==> src/rtl/fb_pkg.sv <==
// Shared types and constants for the framebuffer paint sink and its write queue.
package fb_pkg;
  localparam int FB_XW = 6;
  localparam int FB_YW = 6;
  localparam int FB_DW = 8;

  typedef logic [FB_XW+FB_YW-1:0] fb_addr_t;
  typedef logic [FB_DW-1:0]       px_t;

  typedef struct packed {
    logic [FB_YW-1:0] y;
    logic [FB_XW-1:0] x;
    px_t              data;
  } fb_wr_t;

  typedef enum logic {ST_IDLE, ST_CLEAR} fb_state_t;
endpackage

==> src/rtl/paint_wr_fifo.sv <==
// Synchronous FIFO of pending pixel writes; pointers wrap modulo DEPTH (power of two).
module paint_wr_fifo
  import fb_pkg::*;
#(
  parameter int DEPTH = 4
) (
  input  logic                         clk,
  input  logic                         rst,
  input  logic                         push,
  input  fb_wr_t                       wr_data,
  input  logic                         pop,
  output fb_wr_t                       rd_data,
  output logic                         full,
  output logic                         empty,
  output logic [$clog2(DEPTH+1)-1:0]   count
);
  localparam int AW = $clog2(DEPTH);
  localparam int CW = $clog2(DEPTH+1);

  fb_wr_t         mem [DEPTH];
  logic [AW-1:0]  wr_ptr;
  logic [AW-1:0]  rd_ptr;

  // NOTE: the storage array has no reset; only pointers and count define which entries are valid.
  always_ff @(posedge clk) begin
    if (push) mem[wr_ptr] <= wr_data;
  end

  always_ff @(posedge clk or posedge rst) begin
    if (rst) begin
      wr_ptr <= '0;
      rd_ptr <= '0;
      count  <= '0;
    end else begin
      if (push) wr_ptr <= wr_ptr + AW'(1);
      if (pop)  rd_ptr <= rd_ptr + AW'(1);
      case ({push, pop})
        2'b10:   count <= count + CW'(1);
        2'b01:   count <= count - CW'(1);
        default: count <= count;
      endcase
    end
  end

  assign rd_data = mem[rd_ptr];
  assign full    = (count == CW'(DEPTH));
  assign empty   = (count == '0);
endmodule

==> src/rtl/fb_paint_sink.sv <==
// Paint write sink: queues pixel writes and arbitrates one framebuffer RAM access per cycle.
// Define FB_CLEAR_EN to build the full-frame clear engine (CLEAR state, clear_busy).
module fb_paint_sink
  import fb_pkg::*;
#(
  parameter int        XW          = FB_XW,
  parameter int        YW          = FB_YW,
  parameter int        DW          = FB_DW,
  parameter int        FIFO_DEPTH  = 4,
  parameter logic [DW-1:0] CLEAR_COLOR = 8'h00
) (
  input  logic             clk,
  input  logic             rst,
  input  logic             paint,
  input  logic [XW-1:0]    in_x,
  input  logic [YW-1:0]    in_y,
  input  logic [DW-1:0]    px_data,
  output logic             full,
  output logic             overflow,
  input  logic             disp_rd,
  input  logic [XW-1:0]    disp_x,
  input  logic [YW-1:0]    disp_y,
  output logic [DW-1:0]    disp_data,
  output logic             disp_valid,
  output logic [XW+YW-1:0] mem_addr,
  output logic [DW-1:0]    mem_wdata,
  output logic             mem_we,
  output logic             mem_re,
  input  logic [DW-1:0]    mem_rdata,
  input  logic             clear,
  output logic             clear_busy
);
  localparam int AW = XW + YW;
  localparam logic [AW-1:0] CLR_LAST = '1;

  fb_state_t      state, state_nxt;
  logic [AW-1:0]  clr_cnt, clr_cnt_nxt;
  logic           push, pop, fifo_full, fifo_empty, clear_req;
  fb_wr_t         head;
  logic [$clog2(FIFO_DEPTH+1)-1:0] fifo_count_unused;

`ifdef FB_CLEAR_EN
  assign clear_req  = clear;
  assign clear_busy = (state == ST_CLEAR);
`else
  logic clear_unused;
  assign clear_unused = clear;
  assign clear_req    = 1'b0;
  assign clear_busy   = 1'b0;
`endif

  // A pop frees a slot on the same edge, so a full FIFO still accepts a write that cycle.
  assign push = paint && (!fifo_full || pop);
  assign full = fifo_full;

  paint_wr_fifo #(.DEPTH(FIFO_DEPTH)) u_fifo (
    .clk     (clk),
    .rst     (rst),
    .push    (push),
    .wr_data ('{y: in_y, x: in_x, data: px_data}),
    .pop     (pop),
    .rd_data (head),
    .full    (fifo_full),
    .empty   (fifo_empty),
    .count   (fifo_count_unused)
  );

  // NOTE: every output of this block gets a default first, so no path can infer a latch.
  always_comb begin
    state_nxt   = state;
    clr_cnt_nxt = clr_cnt;
    pop         = 1'b0;
    mem_we      = 1'b0;
    mem_re      = 1'b0;
    mem_addr    = '0;
    mem_wdata   = '0;

    if (disp_rd) begin
      mem_re   = 1'b1;
      mem_addr = {disp_y, disp_x};
    end

    case (state)
      ST_IDLE: begin
        if (clear_req) begin
          state_nxt   = ST_CLEAR;
          clr_cnt_nxt = '0;
        end else if (!disp_rd && !fifo_empty) begin
          pop       = 1'b1;
          mem_we    = 1'b1;
          mem_addr  = {head.y, head.x};
          mem_wdata = head.data;
        end
      end
      ST_CLEAR: begin
        // Display reads stall the sweep; the counter only advances on issued writes.
        if (!disp_rd) begin
          mem_we      = 1'b1;
          mem_addr    = clr_cnt;
          mem_wdata   = CLEAR_COLOR;
          clr_cnt_nxt = clr_cnt + AW'(1);
          if (clr_cnt == CLR_LAST) state_nxt = ST_IDLE;
        end
      end
      default: state_nxt = ST_IDLE;
    endcase
  end

  // NOTE: state is updated with non-blocking assignments so every register samples pre-edge values.
  always_ff @(posedge clk or posedge rst) begin
    if (rst) begin
      state      <= ST_IDLE;
      clr_cnt    <= '0;
      overflow   <= 1'b0;
      disp_valid <= 1'b0;
    end else begin
      state      <= state_nxt;
      clr_cnt    <= clr_cnt_nxt;
      disp_valid <= disp_rd;
      if (paint && !push) overflow <= 1'b1;
    end
  end

  assign disp_data = disp_valid ? mem_rdata : '0;
endmodule

==> config.mk <==
export PLATFORM = ihp-sg13g2
export DESIGN_NAME = fb_paint_sink
export DESIGN_NICKNAME = d
export VERILOG_FILES = /design/src/rtl/fb_pkg.sv /design/src/rtl/paint_wr_fifo.sv /design/src/rtl/fb_paint_sink.sv
export SDC_FILE = /design/constraint.sdc
export NUM_CORES = 1
export LEC_CHECK = 0
export BUFFER_PORTS_ARGS = -buffer_cell sg13g2_buf_2
export CAP_MARGIN = 15
export CORE_UTILIZATION = 30
export CTS_CLUSTER_DIAMETER = 30
export CTS_CLUSTER_SIZE = 8
export DETAILED_ROUTE_END_ITERATION = 7
export SLEW_MARGIN = 0
export SYNTH_ARGS = -nofsm -noshare
export SYNTH_HDL_FRONTEND = slang
export SYNTH_HIERARCHICAL = 1
export SYNTH_SLANG_ARGS = --single-unit
==> constraint.sdc <==
create_clock -name clk -period 2 [get_ports clk]
set_input_delay 0.2 -clock clk [delete_from_list [all_inputs] [get_ports clk]]
set_output_delay 0.2 -clock clk [all_outputs]
set_load 0.02 [all_outputs]
=== Word-level counts from Yosys, hierarchy flattened ===
Memories as Yosys holds them, arrays and structs flattened.
Cells that the tools add are included.

* Register bits after elaboration: 22
* Memory bits (writable): 80
* Bits of input ports: 45
* Output and inout bits: 34
* Logic and storage cells: 50
* Memories: 1

{| class="wikitable"
|+ Memory list
! name !! words !! width !! rd ports !! clocked after Yosys merged registers in !! wr ports !! RTL line !! text
|-
| u_fifo.mem || 4 || 20 || 1 || 0 || 1 || paint_wr_fifo.sv:20 || <nowiki>fb_wr_t mem [DEPTH];</nowiki>
|}

* $add $sub $neg: 5
* Eq/ne operators: 5
* Mux-type cells: 20
* Bitwise logic cells: 1
* Reduce and logical (&&, ||, !) cells: 11

{| class="wikitable"
|+ Operators by type and width
! kind !! count
|-
| two-way mux 12 bit || 5
|-
| one-hot mux 12 bit (2 select lines) || 1
|-
| two-way mux 8 bit || 2
|-
| one-hot mux 8 bit (2 select lines) || 1
|-
| adder 12 x 1 -> 12 bit (second input constant) || 1
|-
| == test 12 bit (second input constant) || 1
|-
| two-way mux 1 bit || 8
|-
| one-hot mux 3 bit (2 select lines) || 1
|-
| adder 2 x 1 -> 2 bit (second input constant) || 2
|-
| zero test 1 bit || 4
|-
| one-hot mux 1 bit (2 select lines) || 2
|-
| adder 3 x 1 -> 3 bit (second input constant) || 1
|-
| == test 3 bit (second input constant) || 1
|-
| logical AND 1 bit || 3
|-
| zero test 3 bit || 1
|-
| subtractor 3 x 1 -> 3 bit (second input constant) || 1
|-
| == test 2 x 1 -> 1 bit (second input constant) || 1
|-
| == test 2 bit (second input constant) || 1
|-
| inequality test 2 bit (second input constant) || 1
|-
| AND reduction 2 bit || 1
|-
| nonzero test 2 bit || 1
|-
| logical OR 1 bit || 1
|-
| inverter 1 bit || 1
|}

=== Logic depth before layout (Yosys ltp) ===
Gate-level depths: netlist (run 1).

* Depth in word-level cells: 9
* Depth in mapped cells: 9
* Depth with buffers taken out: 7

=== Modules after synthesis ===
Netlist (run 1), hierarchy kept.

{| class="wikitable"
|+ By module, submodules not included
! module !! times used !! cells an instance !! area an instance (sq um) !! sequential area each (sq um)
|-
| paint_wr_fifo || 1 || 227 || 7009.0 || 4262.0
|-
| fb_paint_sink || 1 || 118 || 1734.1 || 734.8
|}

=== Least setup slack after synthesis (run 1) ===
Ideal clock, no wire load.

* Path type: input -> register
* From: input port disp_rd
* To: memory u_fifo/mem[0][0] in the netlist's numbering
* Setup time: 0.122 ns
* Arrival: 1.377 ns
* Required time: 1.878 ns
* Setup slack: 0.502 ns
* Stages: 9
* Buffers on the path: 3
* Path through: buf_2 nor3_2 nand2b_1 and2_1 buf_8 inv_1 nor3_2 buf_8 mux2_1

* Longest elaborated chain between the ends: 8

{| class="wikitable"
|+ Ends and longest elaborated chain
! what !! RTL line !! text
|-
| start, declared || fb_paint_sink.sv:20 || <nowiki>input logic disp_rd,</nowiki>
|-
| zero test 1 bit || -- ||
|-
| logical AND 1 bit || fb_paint_sink.sv:88 || <nowiki>end else if (!disp_rd && !fifo_empty) begin</nowiki>
|-
| two-way mux 1 bit || fb_paint_sink.sv:88 ||
|-
| two-way mux 1 bit || fb_paint_sink.sv:83 || <nowiki>case (state)</nowiki>
|-
| net pop || fb_paint_sink.sv:38 || <nowiki>logic push, pop, fifo_full, fifo_empty, clear_req;</nowiki>
|-
| logical OR 1 bit || fb_paint_sink.sv:53 || <nowiki>assign push = paint && (!fifo_full || pop);</nowiki>
|-
| logical AND 1 bit || fb_paint_sink.sv:53 ||
|-
| net push || fb_paint_sink.sv:38 ||
|-
| two-way mux 1 bit || paint_wr_fifo.sv:26 || <nowiki>if (push) mem[wr_ptr] <= wr_data;</nowiki>
|-
| two-way mux 1 bit (implied by the code) || paint_wr_fifo.sv:26 ||
|-
| end, declared || paint_wr_fifo.sv:20 ||
|}

The timed path passes the listed nets, and every way through them passes these cells.

=== Worst setup path after layout (run 1) ===
* From: register u_fifo.count[0]
* To: memory u_fifo/mem[1][6] in the netlist's numbering

* Longest elaborated chain between the ends: 9
* Elaborated cells on any way between the ends: 11
* Those cells by class: 1 x eq/ne; 4 x mux; 6 x reduce/logical

{| class="wikitable"
|+ Ends and longest elaborated chain
! what !! RTL line !! text
|-
| start, declared || paint_wr_fifo.sv:15 || <nowiki>output logic [$clog2(DEPTH+1)-1:0] count</nowiki>
|-
| start signal, assigned || paint_wr_fifo.sv:38 || <nowiki>2'b10: count <= count + CW'(1);</nowiki>
|-
| start signal, assigned || paint_wr_fifo.sv:39 || <nowiki>2'b01: count <= count - CW'(1);</nowiki>
|-
| start signal, assigned || paint_wr_fifo.sv:40 || <nowiki>default: count <= count;</nowiki>
|-
| zero test 3 bit || paint_wr_fifo.sv:47 || <nowiki>assign empty = (count == '0);</nowiki>
|-
| net fifo_empty || fb_paint_sink.sv:38 ||
|-
| zero test 1 bit || fb_paint_sink.sv:88 ||
|-
| logical AND 1 bit || fb_paint_sink.sv:88 ||
|-
| two-way mux 1 bit || fb_paint_sink.sv:88 ||
|-
| two-way mux 1 bit || fb_paint_sink.sv:83 ||
|-
| net pop || fb_paint_sink.sv:38 ||
|-
| logical OR 1 bit || fb_paint_sink.sv:53 ||
|-
| logical AND 1 bit || fb_paint_sink.sv:53 ||
|-
| net push || fb_paint_sink.sv:38 ||
|-
| two-way mux 1 bit || paint_wr_fifo.sv:26 ||
|-
| two-way mux 1 bit (implied by the code) || paint_wr_fifo.sv:26 ||
|}

The timed path passes the listed nets, and every way through them passes these cells.

==> results.py, run 1 <==
metrics = {
    "sta": {
        "hold_viol": 0,
        "skew_ns": 0.003783,
        "setup_viol": 0,
        "worstMarginPinSlew_ns": 0.5818,
        "grt_setup_unrepaired": "false",
        "min_period_ns": 1.740,
        "drv_slew": 0,
        "finalCritPeriodShare_pct": 86.99,
        "relSlewSlack_pct": 76.80,
        "fmax_mhz": 574.8,
        "drv_fanout": 1,
        "timing.setup.tns_ns": 0,
    },
    "run_status": {
        "status": "finished with violations",
        "failed_checks": "fanout limit",
    },
    "yosys": {
        "ys_seq_area_share_pct": 57.15,
        "synth_flop_cell": "dfrbpq_1",
        "synth.avg_cell_area_sq_um": 25.34,
        "syn_inst": 345,
        "yosysWarnings": 4,
        "ys_types": 28,
        "synth_common_cells": "dfrbpq_1, mux2_1, and2_1, mux4_1, nand2_1",
        "syn_area_sq_um": 8744,
        "synth_most_common_cell": "dfrbpq_1",
        "synth_top_area_cell": "dfrbpq_1",
        "synth_seq_cells": 102,
        "synth_top_area_share_pct": 57.15,
        "synth.area.top_cells": "dfrbpq_1, mux2_1, mux4_1",
    },
    "layout": {
        "layout.nets": 569,
        "diodes": 0,
        "seqCellArea_sq_um": 4997,
        "synthToLayoutAreaGrowth_pct": 22.62,
        "drive_gt1_share_pct": 19.74,
        "multi_input_area_sq_um": 3377,
        "fill_cells": 1720,
    },
    "routing": {
        "wl_metal3_microns": 6486,
        "ant_nets": 0,
        "drtPass1Iterations": 4,
        "drtIter0Drc": 121,
        "viasPerCell": 5.618,
        "routedWlPerCell_microns": 28.65,
        "drc_errors": 0,
        "wl_metal4_microns": 81,
        "wl_microns": 15240,
        "vias": 2989,
        "wl_metal2_microns": 8673,
    },
    "critical_path": {
        "r2r-end": "u_fifo/mem[1][6]",
        "cp_slowest_stage_delay_ns": 0.23,
        "r2r_start": "u_fifo/count[0]",
        "end_kind": "flip-flop",
        "path_buf_inv": 2,
        "worst_ep_arrival_time_ns": 1.92,
        "r2r_slack_ns": 0.26,
        "cp_max_fo": 8,
        "crit_chain": "nor3_1, nor3_2, nand2b_1, and2_1, buf_1, nand2_1, nor2_2, buf_2, mux2_1",
        "crit_required_ns": 2.18,
        "crit_path_start_kind": "flip-flop",
        "reg2regPathDepth": 9,
        "path_class": "reg2reg",
        "cpMaxStageDelayCell": "dfrbpq_1",
        "cp_top_family": "simple AND/OR/NAND/NOR gates",
    },
    "hold_path": {
        "hp-class": "in2reg",
        "hold_end": "overflow",
        "min-delay-start": "paint",
        "min_path_cells": 3,
    },
    "pwr": {
        "pwr-share-seq_pct": 57.7,
        "power.total_uw": 7603,
        "switching_share_pct": 19.11,
        "p_comb_share_pct": 18.4,
        "p_per_area_nw_per_um2": 709.2,
        "intPower_uw": 6149,
        "ir_drop_mv": 7.385,
        "p_switching_uw": 1453,
        "pwr-share-clk_pct": 23.9,
        "p_leak_uw": 1.174,
    },
    "clock_tree": {
        "htree_num_levels": 4,
        "path_clk_slew_ns": 0.03,
        "cts_setup_buffers": 0,
        "cts_sinks": 102,
        "cts_buffers": 17,
        "cts_root_buf": "buf_8",
        "clk_latency_ns": 0.30,
        "cts_hold_buf": 0,
        "clockBufferDepth": 2,
        "cts_resized": 0,
        "tritoncts": "done",
    },
    "place": {
        "hpwl_microns": 11730,
        "numPortBuffers": 76,
        "place_congestion": 0.4721,
    },
    "floorplan": {
        "io_pins": 79,
        "chipWidth_microns": 205.7,
        "core_area_sq_um": 28340,
        "die_area_sq_um": 42320,
        "nWellTaps": 0,
        "num_rows": 44,
        "die_y_microns": 205.7,
        "initial_core_util_pct": 30.85,
    },
    "global_routing": {
        "grt-ovfl-total": 0,
        "grt_pass1_wl_microns": 23160,
        "grt_pass1_vias": 3303,
        "grt_use_total_pct": 4.911,
        "antenna_found_initial": 0,
        "grt_max_degree": 17,
    },
    "job": {
        "maxCapViolCount": 0,
    },
}
[layout make-up]
type / count / area share, %
Clock buffer: 17 / 6.989
Inverter: 6 / 0.3046
Tie cell: 81 / 5.483
Multi-Input combinational cell: 213 / 31.49
Clock inverter: 10 / 0.5077
Timing Repair Buffer: 103 / 8.614
Sequential cell: 102 / 46.61
[routing by layer]
metal | GRT usage, % | up-vias | part of all wire [%]
Metal1 | - | 1625 | -
Metal2 | 12.95 | 1338 | 57
Metal3 | 7.298 | 26 | 43
Metal4 | 0 | 0 | 0.53
Metal5 | 0 | - | 0
[metrics by stage]
step                hold slack (ns)  setup slack [ns]  utilization (%)  cell area, sq um  instances
finish                      0.08602            0.2601            37.83             10720        532
floorplan                    0.2322            0.5018                -              9317        424
detailed placement           0.2777            0.2400            34.99              9918        505
global placement             0.2805            0.3128            34.99              9918        505
CTS                         0.07354            0.2335            37.83             10720        532
global route                0.07353            0.1125            37.83             10720        532
[worst max path at each step]
stage               depth (start not counted)           endpoint       startpoint  slack, ns
CTS                                         9   u_fifo/mem[1][6]  u_fifo/count[0]       0.23
global route                                9   u_fifo/mem[1][4]  u_fifo/count[0]       0.11
finish                                      9   u_fifo/mem[1][6]  u_fifo/count[0]       0.26
global placement                            7  u_fifo/mem[3][15]  u_fifo/count[0]       0.31
floorplan                                   9   u_fifo/mem[0][0]          disp_rd       0.50
detailed placement                          9   u_fifo/mem[1][6]  u_fifo/count[0]       0.24
[state kept, by name (all words and copies together) (netlist names)]
| signal | cells |
|---|---|
| overflow | 1 |
| u_fifo/wr_ptr | 2 |
| u_fifo/mem | 80 |
| u_fifo/rd_ptr | 2 |
| u_fifo/count | 3 |
| state | 1 |
| clr_cnt | 12 |
| disp_valid | 1 |
[worst min-delay path, delay by kind of cell]
kind	cells	cell delay, ns
buf+inv	2	0.09
compound gates	1	0.05
[power by group through the flow]
stage                     sequential, uW  clock, uW  combinational (uW)
after global routing                4460       1910                1520
after floorplan                     4290          0                1190
after CTS                           4400       1850                1420
after global placement              4380          0                1380
final                               4390       1820                1400
after detailed placement            4420          0                1400
[placed cells by master (no fill, tap or decap), types with 3 or more instances in the layout]
cell type and count:
nor2_1 6, mux2_1 81, tiehi 80, nand2_1 18
a22oi_1 13, buf_1 20, nand3_1 6, buf_2 80
xor2_1 6, buf_16 16, nor3_2 3, o21ai_1 13
mux4_1 20, inv_1 16, xnor2_1 14, and2_1 20
dfrbpq_1 102
[logic make-up after synthesis]
family | after synthesis | synth area share, %
flops | 102 | 57.15
mux | 101 | 25.53
simple gates | 65 | 6.703
buf+inv | 28 | 4.067
compound gates | 27 | 3.066
xor+xnor | 20 | 3.320
other cells | 2 | 0.1660
Power figures use the tool's default switching activity.
==> run 2, diff against run 1 <==
--- a/config.mk
+++ b/config.mk
@@ -11,6 +11,7 @@
 export CTS_CLUSTER_DIAMETER = 30
 export CTS_CLUSTER_SIZE = 8
 export DETAILED_ROUTE_END_ITERATION = 7
+export RECOVER_POWER = 50
 export SLEW_MARGIN = 0
 export SYNTH_ARGS = -nofsm -noshare
 export SYNTH_HDL_FRONTEND = slang
==> run 2 against run 1 <==
The run still ends with fanout limit unresolved. Die area did not move. First-iteration DRC count rose by 4.1%. Sequential share of layout area rose by 0.24 points. Critical path depth did not move. Highest routed layer unchanged.
==> results.py, run 2 (synthesis results as in run 1) <==
metrics = {
    "clock_tree": {
        "path_clk_slew_ns": 0.03,
        "cts_buffers": 17,
        "cts_resized": 0,
        "clk_latency_ns": 0.30,
        "clockBufferDepth": 2,
        "cts_setup_buffers": 0,
        "cts_hold_buf": 0,
        "cts_root_buf": "buf_8",
        "cts_sinks": 102,
        "tritoncts": "done",
        "htree_num_levels": 4,
    },
    "critical_path": {
        "cpMaxStageDelayCell": "dfrbpq_1",
        "crit_chain": "nor3_1, nor3_1, nand2b_1, and2_1, buf_1, nand2_1, nor2_2, buf_2, mux2_1",
        "path_class": "reg2reg",
        "crit_path_start_kind": "flip-flop",
        "crit_required_ns": 2.18,
        "end_kind": "flip-flop",
        "cpMostUsedCell": "nor3_1",
        "cp_max_fo": 8,
        "cp_slowest_stage_delay_ns": 0.23,
        "worst_ep_arrival_time_ns": 1.95,
    },
    "floorplan": {
        "num_rows": 44,
        "chipWidth_microns": 205.7,
        "core_area_sq_um": 28340,
        "io_pins": 79,
        "die_area_sq_um": 42320,
        "nWellTaps": 0,
        "die_y_microns": 205.7,
        "initial_core_util_pct": 30.85,
    },
    "routing": {
        "wl_metal3_microns": 6487,
        "drc_errors": 0,
        "wl_microns": 15220,
        "viasPerCell": 5.633,
        "drtPass1Iterations": 4,
        "vias": 2997,
        "wl_metal2_microns": 8679,
        "ant_nets": 0,
        "wl_metal4_microns": 55,
        "routedWlPerCell_microns": 28.61,
        "drtIter0Drc": 126,
    },
    "global_routing": {
        "grt_busiest_layer": "Metal2",
        "metal2_usage_pct": 12.95,
        "grt_util_metal4_pct": 0,
        "use_metal3_pct": 7.298,
        "grt_pass1_wl_microns": 23160,
        "grt_max_degree": 17,
        "grt_pass1_vias": 3303,
        "antenna_found_initial": 0,
        "grt_use_total_pct": 4.911,
        "grt-ovfl-total": 0,
    },
    "pwr": {
        "p_leak_uw": 1.175,
        "ir_drop_mv": 7.386,
        "p_per_area_nw_per_um2": 711.8,
    },
    "hold_path": {
        "hp-class": "in2reg",
    },
    "sta": {
        "worstMarginPinSlew_ns": 0.5822,
        "finalCritPeriodShare_pct": 88.76,
        "timing.setup.tns_ns": 0,
        "drv_slew": 0,
        "grt_setup_unrepaired": "false",
        "setup_viol": 0,
        "min_period_ns": 1.775,
        "drv_fanout": 1,
        "fmax_mhz": 563.3,
        "skew_ns": 0.004251,
        "hold_viol": 0,
        "relSlewSlack_pct": 76.78,
    },
    "layout": {
        "layout_common_cells": "dfrbpq_1, mux2_1, tiehi",
        "top_register": "u_fifo/mem",
        "synthToLayoutAreaGrowth_pct": 22.00,
        "diodes": 0,
        "layout.nets": 569,
        "largestRegisters": "u_fifo/mem (80), clr_cnt (12), u_fifo/count (3)",
        "drive_gt1_share_pct": 16.17,
        "fill_cells": 1730,
        "fin_cells": 532,
        "final_common_cell": "dfrbpq_1",
        "largest_reg_flops": 80,
    },
    "job": {
        "maxCapViolCount": 0,
    },
    "place": {
        "place_congestion": 0.4721,
        "hpwl_microns": 11730,
        "numPortBuffers": 76,
        "dpl.cell_count": 505,
    },
    "run_status": {
        "status": "finished with violations",
        "failed_checks": "fanout limit",
    },
}
## run 2: cell count changes in the layout (fill, tap and decap cells not counted)
cell      change
nor3_2        -3
nand2b_1      +1
nor3_1        +3
nand2b_2      -1
buf_2        -15
buf_1        +15
## run 2: routing by layer
| metal | up-vias | share of wire [%] |
|---|---|---|
| Metal1 | 1625 | - |
| Metal2 | 1355 | 57 |
| Metal3 | 17 | 43 |
| Metal4 | 0 | 0.36 |
| Metal5 | - | 0 |
## run 2: final timing paths
kind | cells after the start | slack (ns) | endpoint | start
setup / recovery | 9 | 0.22 | u_fifo/mem[1][6] | u_fifo/count[0]
hold / removal | 3 | 0.08 | overflow | paint
setup reg to reg | 9 | 0.22 | u_fifo/mem[1][6] | u_fifo/count[0]
hold reg to reg | 2 | 0.28 | overflow | overflow
max in group asynchronous | 3 | 1.38 | clr_cnt[4] | rst
min in group asynchronous | 2 | 0.28 | u_fifo/count[2] | rst
## run 2: area by class of cell
class                      instances  area (sq um)  share of cell area (%)
clock buffer                      17         749.3                   7.025
clock inverter                    10         54.43                  0.5103
inverter                           6         32.66                  0.3062
multi-input combinational        213          3349                   31.40
sequential                       102          4997                   46.84
tie                               81         587.9                   5.511
timing repair buffer             103         896.3                   8.403
## run 2: critical path, delay by kind of cell, from the launching register on
family	cells	cell delay, ns
simple gates	6	0.82
buf+inv	2	0.41
flops	1	0.23
mux	1	0.20
## run 2: metrics by stage
stage | power [uW] | util (%) | instance area [sq um] | setup WS [ns] | hold WS, ns
CTS | 7662 | 37.83 | 10720 | 0.2335 | 0.07354
detailed placement | 5820 | 34.99 | 9918 | 0.2400 | 0.2777
floorplan | 5473 | - | 9317 | 0.5018 | 0.2322
global placement | 5755 | 34.99 | 9918 | 0.3128 | 0.2805
finish | 7593 | 37.64 | 10670 | 0.2247 | 0.08489
global route | 7884 | 37.64 | 10670 | 0.06782 | 0.07358
## run 2: report_power, final
part           switching, uW  internal (uW)  total (uW)
clock network            604           1210        1820
logic                    490            899        1390
registers                353           4030        4390
total                   1450           6140        7590
